## src/rtl/ram_arbiter.sv

```systemverilog
// Two-port arbiter and access sequencer for a single-port word-wide RAM.
// Partial-byte writes become read-modify-write sequences; one transaction in flight.
module ram_arbiter #(
    parameter int ADDR_WIDTH = 32,
    parameter bit RR_ENABLE  = 1'b1
) (
    input  logic                  clk,
    input  logic                  rst_n,

    input  logic                  req0_valid,
    output logic                  req0_ready,
    input  logic                  req0_write,
    input  logic [ADDR_WIDTH-1:0] req0_addr,
    input  logic [31:0]           req0_wdata,
    input  logic [3:0]            req0_wstrb,
    output logic                  resp0_valid,
    output logic [31:0]           resp0_rdata,

    input  logic                  req1_valid,
    output logic                  req1_ready,
    input  logic                  req1_write,
    input  logic [ADDR_WIDTH-1:0] req1_addr,
    input  logic [31:0]           req1_wdata,
    input  logic [3:0]            req1_wstrb,
    output logic                  resp1_valid,
    output logic [31:0]           resp1_rdata,

    output logic [ADDR_WIDTH-1:0] ram_address,
    output logic                  ram_mem_read,
    output logic                  ram_mem_write,
    output logic [31:0]           ram_data_in,
    input  logic [31:0]           ram_data_out
);

    typedef enum logic [2:0] {
        IDLE,
        RD_ISSUE,
        RD_CAPTURE,
        WR_ISSUE,
        RESP
    } state_t;

    localparam logic [ADDR_WIDTH-1:0] ALIGN_MASK = ~ADDR_WIDTH'(3);

    state_t                  state_reg;
    state_t                  state_next;
    logic                    last_grant_reg;
    logic                    port_reg;
    logic                    write_reg;
    logic [ADDR_WIDTH-1:0]   addr_reg;
    logic [31:0]             wdata_reg;
    logic [3:0]              wstrb_reg;
    logic [31:0]             data_in_reg;
    logic [31:0]             rdata_reg;

    logic                    grant0;
    logic                    grant1;
    logic                    accept;
    logic                    sel_port;
    logic                    sel_write;
    logic [ADDR_WIDTH-1:0]   sel_addr;
    logic [31:0]             sel_wdata;
    logic [3:0]              sel_wstrb;
    logic [31:0]             merged_word;

    // Port 0 wins when it is alone, when priority is fixed, or when port 1 had the last grant.
    assign grant0 = req0_valid && (!req1_valid || !RR_ENABLE || last_grant_reg);
    assign grant1 = req1_valid && !grant0;

    assign req0_ready = (state_reg == IDLE) && grant0;
    assign req1_ready = (state_reg == IDLE) && grant1;
    assign accept     = req0_ready || req1_ready;

    assign sel_port  = grant1;
    assign sel_write = grant1 ? req1_write : req0_write;
    assign sel_addr  = grant1 ? req1_addr  : req0_addr;
    assign sel_wdata = grant1 ? req1_wdata : req0_wdata;
    assign sel_wstrb = grant1 ? req1_wstrb : req0_wstrb;

    genvar gi;
    generate
        for (gi = 0; gi < 4; gi++) begin : g_merge
            assign merged_word[8*gi +: 8] = wstrb_reg[gi] ? wdata_reg[8*gi +: 8]
                                                          : ram_data_out[8*gi +: 8];
        end
    endgenerate

    always_comb begin
        state_next = state_reg;
        case (state_reg)
            IDLE: begin
                if (accept) begin
                    if (!sel_write)
                        state_next = RD_ISSUE;
                    else if (&sel_wstrb)
                        state_next = WR_ISSUE;
                    else if (sel_wstrb == 4'b0000)
                        state_next = RESP;
                    else
                        state_next = RD_ISSUE;
                end
            end
            RD_ISSUE:   state_next = RD_CAPTURE;
            RD_CAPTURE: state_next = write_reg ? WR_ISSUE : RESP;
            WR_ISSUE:   state_next = RESP;
            RESP:       state_next = IDLE;
            default:    state_next = IDLE;
        endcase
    end

    always_ff @(posedge clk or negedge rst_n) begin
        if (!rst_n) begin
            state_reg      <= IDLE;
            last_grant_reg <= 1'b1;
            port_reg       <= 1'b0;
            write_reg      <= 1'b0;
            addr_reg       <= '0;
            wdata_reg      <= '0;
            wstrb_reg      <= '0;
            data_in_reg    <= '0;
            rdata_reg      <= '0;
        end else begin
            state_reg <= state_next;
            if (accept) begin
                last_grant_reg <= sel_port;
                port_reg       <= sel_port;
                write_reg      <= sel_write;
                addr_reg       <= sel_addr & ALIGN_MASK;
                wdata_reg      <= sel_wdata;
                wstrb_reg      <= sel_wstrb;
                if (sel_write && (&sel_wstrb))
                    data_in_reg <= sel_wdata;
            end
            // Captured word is either the read result or the base of a partial write.
            if (state_reg == RD_CAPTURE) begin
                if (write_reg)
                    data_in_reg <= merged_word;
                else
                    rdata_reg <= ram_data_out;
            end
        end
    end

    assign ram_address   = addr_reg;
    assign ram_data_in   = data_in_reg;
    assign ram_mem_read  = (state_reg == RD_ISSUE);
    assign ram_mem_write = (state_reg == WR_ISSUE);

    assign resp0_valid = (state_reg == RESP) && !port_reg;
    assign resp1_valid = (state_reg == RESP) &&  port_reg;
    assign resp0_rdata = (resp0_valid && !write_reg) ? rdata_reg : 32'h0;
    assign resp1_rdata = (resp1_valid && !write_reg) ? rdata_reg : 32'h0;

endmodule

```

## config.mk

```make
export PLATFORM = asap7
export DESIGN_NAME = ram_arbiter
export DESIGN_NICKNAME = d
export VERILOG_FILES = /design/src/rtl/ram_arbiter.sv
export SDC_FILE = /design/constraint.sdc
export NUM_CORES = 1
export LEC_CHECK = 0
export BUFFER_PORTS_ARGS = -buffer_cell BUFx2_ASAP7_75t_R
export CAP_MARGIN = 20
export CORE_ASPECT_RATIO = 0.75
export CORE_MARGIN = 1
export CORE_UTILIZATION = 30
export CORNER = WC
export DETAILED_ROUTE_END_ITERATION = 8
export GPL_ROUTABILITY_DRIVEN = 0
export PLACE_DENSITY = 0.54
export SETUP_SLACK_MARGIN = 10.0
export SYNTH_ARGS = -nofsm -noshare
export SYNTH_HDL_FRONTEND = slang
export SYNTH_SLANG_ARGS = --single-unit
```

## constraint.sdc

```tcl
# times in ps, capacitances in fF
create_clock -name clk -period 1188 [get_ports clk]
set_input_delay 118.8 -clock clk [delete_from_list [all_inputs] [get_ports clk]]
set_output_delay 118.8 -clock clk [all_outputs]
set_load 1 [all_outputs]
```

## After elaboration in Yosys (flattened, before gate mapping)

Index checks and enable logic that the tools add are counted.

| word-level totals | value |
|---|---|
| register bits | 136 |
| word-level logic and storage cells | 54 |

| operators by class | value |
|---|---|
| equality and inequality tests | 5 |
| multiplexer cells | 20 |
| bitwise operators | 1 |
| reductions and logical operators | 19 |

Operator list:

| operator | count |
|---|---|
| 32-bit two-way mux | 8 |
| 8-bit two-way mux | 4 |
| 3-bit two-way mux | 5 |
| 3-bit one-hot mux with 4 select lines | 1 |
| 1-bit logical AND | 9 |
| 3-bit by 2-bit equality test with 1-bit output, second input constant | 2 |
| 1-bit zero test | 4 |
| 4-bit zero test | 1 |
| 4-bit two-way mux | 1 |
| 4-bit AND reduction | 1 |
| 3-bit by 1-bit equality test with 1-bit output, second input constant | 1 |
| 3-bit equality test, second input constant | 1 |
| 3-bit zero test | 1 |
| 1-bit logical OR | 2 |
| 2-bit != test, second input constant | 1 |
| 2-bit AND reduction | 1 |
| 1-bit two-way mux | 1 |
| 1-bit inverter | 1 |

## Depth between registers and ports, before layout

Gate-level depths: netlist (run 1).

| depth | value |
|---|---|
| depth after elaboration | 12 |
| mapped depth | 8 |

## Least setup slack after synthesis (run 1)

Ideal clock, no wire load.

| path | value |
|---|---|
| path kind | reg2out |
| start | reg state_reg[2] |
| end | out resp0_rdata[10] |
| arrival | 319.4 ps |
| required time | 1069.2 ps |
| slack | 749.8 ps |
| stages on the path, launching flop included | 7 |
| path buffers | 2 |
| path through | DFFASRHQNx1 > INVx1 > AND4x1 > BUFx2 > NAND2x1 > BUFx2 > NOR2x1 |

| on the way | value |
|---|---|
| word-level cells in the longest chain between the ends | 4 |

RTL lines:

| item | RTL line | RTL |
|---|---|---|
| from (decl) | 45 | `state_t state_reg;` |
| from (signal assigned) | 123 | `state_reg <= state_next;` |
| 3-bit equality test | 149 | `assign resp0_valid = (state_reg == RESP) && !port_reg;` |
| 1-bit logical AND | 149 |  |
| net resp0_valid | 16 | `output logic resp0_valid,` |
| 1-bit logical AND | 151 | `assign resp0_rdata = (resp0_valid && !write_reg) ? rdata_reg : 32'h0;` |
| 32-bit two-way mux | 151 |  |
| to (decl) | 17 | `output logic [31:0] resp0_rdata,` |

The timed path passes the listed nets, and every way through them passes these cells.

## Worst setup path after layout (run 1)

| path | value |
|---|---|
| start | reg state_reg[2] |
| end | out resp0_rdata[29] |

| on the way | value |
|---|---|
| word-level cells in the longest chain between the ends | 4 |

RTL lines:

| item | RTL line |
|---|---|
| 3-bit equality test | 149 |
| 1-bit logical AND | 149 |
| 1-bit logical AND | 151 |
| 32-bit two-way mux | 151 |

No other way between the ends.

==> run_results.csv, run 1 <==
group,metric,value,unit
status,status,"finished clean",
yosys,async_flop_share,1.00,
yosys,post_synth.cell_area_avg,0.136,um^2
critical_path,critPathKind,"register to output port",
critical_path,start_kind,"register",
cts,ctsHoldBuffers,0,
power_and_ir_drop,p_int,414,uW
global_routing,first_global_vias,8486,
timing,rsz0062_at_grt,"false",
floorplanning,initial_core_util,0.304,
layout,final_common_cell,"BUFx2",
critical_path,cp_data_arrival_time,557,ps
layout,final_cells,1374,
routing,routed_wl,3.20,mm
timing,finalSetupViolCount,0,
power_and_ir_drop,pwr-share-comb,0.408,
cts,tritoncts,"done",
cts,clk_pin_slew,19,ps
timing,final_max_slew_viol_count,0,
cts,post-cts-setup-buffer-count,0,
timing,setup_tns,0,ps
routing,num_vias,9087,
cts,clock_latency,114,ps
routing,routed_via_density,6.61,
yosys,yosys_warnings,1,
yosys,synth-seq-area-share,0.451,
layout,drive_above_1_share,0.368,
layout,nets,1411,
floorplanning,fp-row-count,62,
layout,final_cell_mix,"BUFx2, DFFASRHQNx1, TIEHIx1",
critical_path,cp-end-kind,"output port",
cts,cts.sinks,136,
hold_path,hp-class,"primary input to asynchronous set/reset pin",
floorplanning,fp.dieW,24.5,um
flow_run,max_cap_viol_count,0,
placement,port_buffers,301,
routing,first_iter_violations,154,
power_and_ir_drop,total_leakage_power,1.46,uW
timing,finalCritPeriodShare,0.569,
timing,finalHoldViolCount,0,
power_and_ir_drop,power.share.clock,0.221,
power_and_ir_drop,ir_worst_vdd,1490,uV
floorplanning,ios,308,
yosys,synth_flop_cell,"DFFASRHQNx1",
yosys,synthCells,840,
cts,numCtsBuffers,17,
global_routing,gr-total-overflow,0,
floorplanning,dieArea,464,um^2
global_routing,grt_usage,0.0833,
routing,route.detailed.drc,0,
routing,wl_per_cell,2.33,um
timing,relSlewSlack,0.199,
routing,first_pass_iters,4,
global_routing,grt_pass1_wl,4.79,mm
timing,skew,8.69,ps
yosys,synth_cell_types,28,
power_and_ir_drop,power.switching,236,uW
cts,cts_root_buf,"BUFx8",
cts,ctsResizeCount,0,
timing,period_minus_slack,676,ps
timing,tightest_slew,256,ps
critical_path,critPathMaxFanout,30,
power_and_ir_drop,p_seq_frac,0.371,
cts,clockBufferDepth,2,
layout,diodes,0,
critical_path,required,1069,ps
placement,hpwl,2.35,mm
power_and_ir_drop,power.density,4390,nW/um^2
layout,syn2layout_area_growth,29.9,%
placement,placed_cells,1342,
floorplanning,fp.coreArea,376,um^2
yosys,synth-seq-cells,136,
critical_path,rrSetupSlack,586,ps
floorplanning,die_h,18.9,um
routing,ant_nets,0,
cts,htree_levels,4,
power_and_ir_drop,swShare,0.362,
yosys,syn_area,114,um^2
global_routing,grt_max_degree,78,
timing,fmax,1480,MHz
cell type report:
class                           count  area (um^2)
Clock buffer                       24         6.58
Clock inverter                      8        0.671
Fill cell                        1979          228
Inverter                          126         5.53
Multi-Input combinational cell    503         51.2
Sequential cell                   136         51.6
Tap cell                          124         3.62
Tie cell                          138         6.04
Timing Repair Buffer              315         23.2
routing by layer:
metal  vias to the layer above  track usage  wire length [um]
M7                           -            0                 0
M6                           0            0                 0
M5                           0       0.0330               187
M4                         169       0.0460               357
M3                         553        0.138              1310
M2                        4964        0.198              1340
M1                        3401            -                 -
cell usage after synthesis, types with 2 or more instances:
cell,number,area share
NAND3x1,2,0.0028
AO221x1,28,0.036
AO32x1,2,0.0020
AO21x1,49,0.038
BUFx3,19,0.015
BUFx2,49,0.031
OR2x2,3,0.0023
BUFx4f,2,0.0020
INVx1,125,0.048
OA21x2,39,0.035
NOR2x1,104,0.080
AND3x1,5,0.0038
AOI21x1,62,0.063
NAND2x1,99,0.076
AND4x1,4,0.0036
OA211x2,60,0.061
OAI21x1,31,0.032
AND2x2,9,0.0069
OAI22x1,2,0.0026
BUFx6f,3,0.0038
DFFASRHQNx1,136,0.45
final timing paths:
| check | cells after the start | start | end |
|---|---|---|---|
| max in group asynchronous | 2 | rst_n | rdata_reg[12] |
| setup / recovery | 6 | state_reg[2] | resp0_rdata[29] |
| hold reg to reg | 1 | wdata_reg[2] | wdata_reg[2] |
| hold / removal | 1 | rst_n | rdata_reg[24] |
| setup reg to reg | 6 | state_reg[1] | ram_data_in[19] |
| min in group clk | 2 | ram_data_out[16] | rdata_reg[16] |
kinds of logic (layout without fill, tap and decap cells):
kind of cell	after synthesis	count (layout)	share of synthesized area
compound gates	274	274	0.270
simple gates	229	229	0.178
buf+inv	199	473	0.100
flops	136	136	0.451
other cells	2	138	0.000766
through the flow:
stage | hold WS, ps | util | cell area [um^2] | setup WS (ps) | total power, uW
after global routing | 18.8 | 0.395 | 148 | 479 | 681
after detailed placement | 83.0 | 0.375 | 141 | 534 | 512
after global placement | 81.9 | 0.375 | 141 | 542 | 510
final | 19.2 | 0.395 | 148 | 512 | 652
after floorplan | 76.0 | - | 120 | 750 | 448
after CTS | 22.8 | 0.395 | 148 | 506 | 658
worst max-delay path, cell delays in order (launching register included):
cell,delay [ps]
DFFASRHQNx1,99
INVx1,30
AND4x1,36
NAND2x1,50
BUFx3,110
NOR2x1,43
BUFx2,41
power groups by stage:
stage               Sequential [uW]  Combinational, uW  Clock (uW)
finish                          242                266         144
global route                    246                283         151
CTS                             242                269         147
detailed placement              243                269           0
global placement                243                266           0
floorplan                       226                222           0
(Power assumes the default switching activity.)
==> run 2: changes to the inputs <==
clock period = 670 ps   (was 1188 ps; I/O delays follow)
==> run 2 against run 1 <==
  * Utilization is 0.68 points higher
  * Design area grew 1.7%
  * Combinational power rose by 78%
  * Non-clock buffer count up 38
  * Critical endpoint is now resp0_rdata[30]
  * Sequential share of layout area decreased by 0.59 points
  * Count of clock-buffer cells in the layout rose by 4
  * Die area unchanged
  * Sequential power rose by 77%
  * Cell count grew 2.5%
==> run_results.csv, run 2 (synthesis results as in run 1) <==
group,metric,value,unit
status,status,"finished clean",
routing,wl_per_cell,2.26,um
floorplanning,ios,308,
flow_run,max_cap_viol_count,0,
layout,diodes,0,
floorplanning,fp.coreArea,376,um^2
cts,clock_latency,113,ps
cts,clockBufferDepth,2,
cts,tritoncts,"done",
timing,period_minus_slack,583,ps
routing,routed_wl,3.19,mm
timing,finalCritPeriodShare,0.870,
routing,first_pass_iters,4,
power_and_ir_drop,total_leakage_power,1.50,uW
routing,route.detailed.drc,0,
critical_path,cp-end-kind,"output port",
cts,numCtsBuffers,17,
timing,setup_tns,0,ps
timing,finalSetupViolCount,0,
critical_path,critPathMaxFanout,15,
cts,post-cts-setup-buffer-count,0,
global_routing,first_global_vias,8731,
routing,routed_via_density,6.53,
timing,finalHoldViolCount,0,
routing,m2Wirelength,1.32,mm
timing,final_max_slew_viol_count,0,
cts,clk_pin_slew,18,ps
power_and_ir_drop,power.density,7600,nW/um^2
floorplanning,die_h,18.9,um
critical_path,reg2reg_depth,6,
cts,ctsResizeCount,0,
floorplanning,fp.dieW,24.5,um
critical_path,required,603,ps
global_routing,grt_usage,0.0831,
placement,hpwl,2.33,mm
timing,skew,8.75,ps
placement,port_buffers,301,
cts,cts.sinks,136,
timing,tightest_slew,268,ps
critical_path,start_kind,"register",
floorplanning,initial_core_util,0.304,
cts,cts_root_buf,"BUFx8",
cts,ctsHoldBuffers,33,
global_routing,grt_pass1_wl,4.81,mm
hold_path,whs_path_depth,4,
layout,nets,1449,
layout,syn2layout_area_growth,32.1,%
power_and_ir_drop,ir_worst_vdd,2530,uV
layout,nFillCells,1955,
timing,rsz0062_at_grt,"false",
layout,drive_above_1_share,0.385,
layout,final_common_cell,"BUFx2",
layout,final_cell_mix,"BUFx2, DFFASRHQNx1, TIEHIx1",
global_routing,grt_max_degree,68,
routing,ant_nets,0,
critical_path,cp_data_arrival_time,516,ps
layout,utilization,0.401,
floorplanning,fp-row-count,62,
floorplanning,dieArea,464,um^2
routing,wl_m4,320,um
cts,htree_levels,4,
routing,num_vias,9201,
routing,first_iter_violations,155,
timing,relSlewSlack,0.162,
global_routing,gr-total-overflow,0,
timing,fmax,1720,MHz
routing,routed-wl-m3,1.36,mm
hold_path,hp-class,"primary input to register",
critical_path,critPathKind,"register to output port",
[run 2: worst max-delay path, cell delays in order, from the launching register on]
cell and delay, ps:
DFFASRHQNx1 98, INVx1 29, AND4x1 38, NAND2x1 42, BUFx2 97, NOR2x1 39, BUFx2 39
[run 2: path summary, 6_finish.rpt]
path                               start               to  slack (ps)
setup / recovery            state_reg[2]  resp0_rdata[30]          87
hold / removal             req1_addr[16]  ram_address[16]          11
setup reg to reg            state_reg[1]   ram_data_in[5]         136
hold reg to reg            wdata_reg[12]    wdata_reg[12]          82
max in group asynchronous          rst_n  ram_address[23]         473
min in group asynchronous          rst_n    wdata_reg[27]          17
[run 2: layout make-up]
| cell class | count | area, um^2 | share of cell area |
|---|---|---|---|
| sequential | 136 | 51.6 | 0.341 |
| multi-input combinational | 503 | 51.2 | 0.339 |
| timing repair buffer | 353 | 26.2 | 0.174 |
| clock buffer | 28 | 6.74 | 0.0446 |
| tie | 138 | 6.04 | 0.0400 |
| inverter | 126 | 5.53 | 0.0366 |
| tap | 124 | 3.62 | 0.0239 |
| clock inverter | 1 | 0.0729 | 0.000483 |
[run 2: metrics by stage]
stage                     setup WS (ps)  hold WS [ps]  instance area (um^2)  instances  power [uW]
after floorplan                     234          24.2                   120        976         794
after global placement              145          81.8                   142       1346         905
after detailed placement            138          82.8                   142       1346         908
after CTS                          79.8          1.98                   151       1408        1160
after global routing               54.3          5.83                   151       1409        1200
final                              87.0          10.8                   151       1409        1150
[run 2: per-layer routing]
layer / global-route usage / part of all wire
M4: 0.0416 / 0.10
M5: 0.0318 / 0.057
M7: 0 / 0
M2: 0.192 / 0.41
M3: 0.147 / 0.43
M6: 0 / 0
[run 2: report_power, final]
group          leakage, uW  switching (uW)  internal (uW)
combinational         1.02             236            238
sequential           0.335            94.4            333
clock                0.143            80.8            164
total                 1.50             411            735
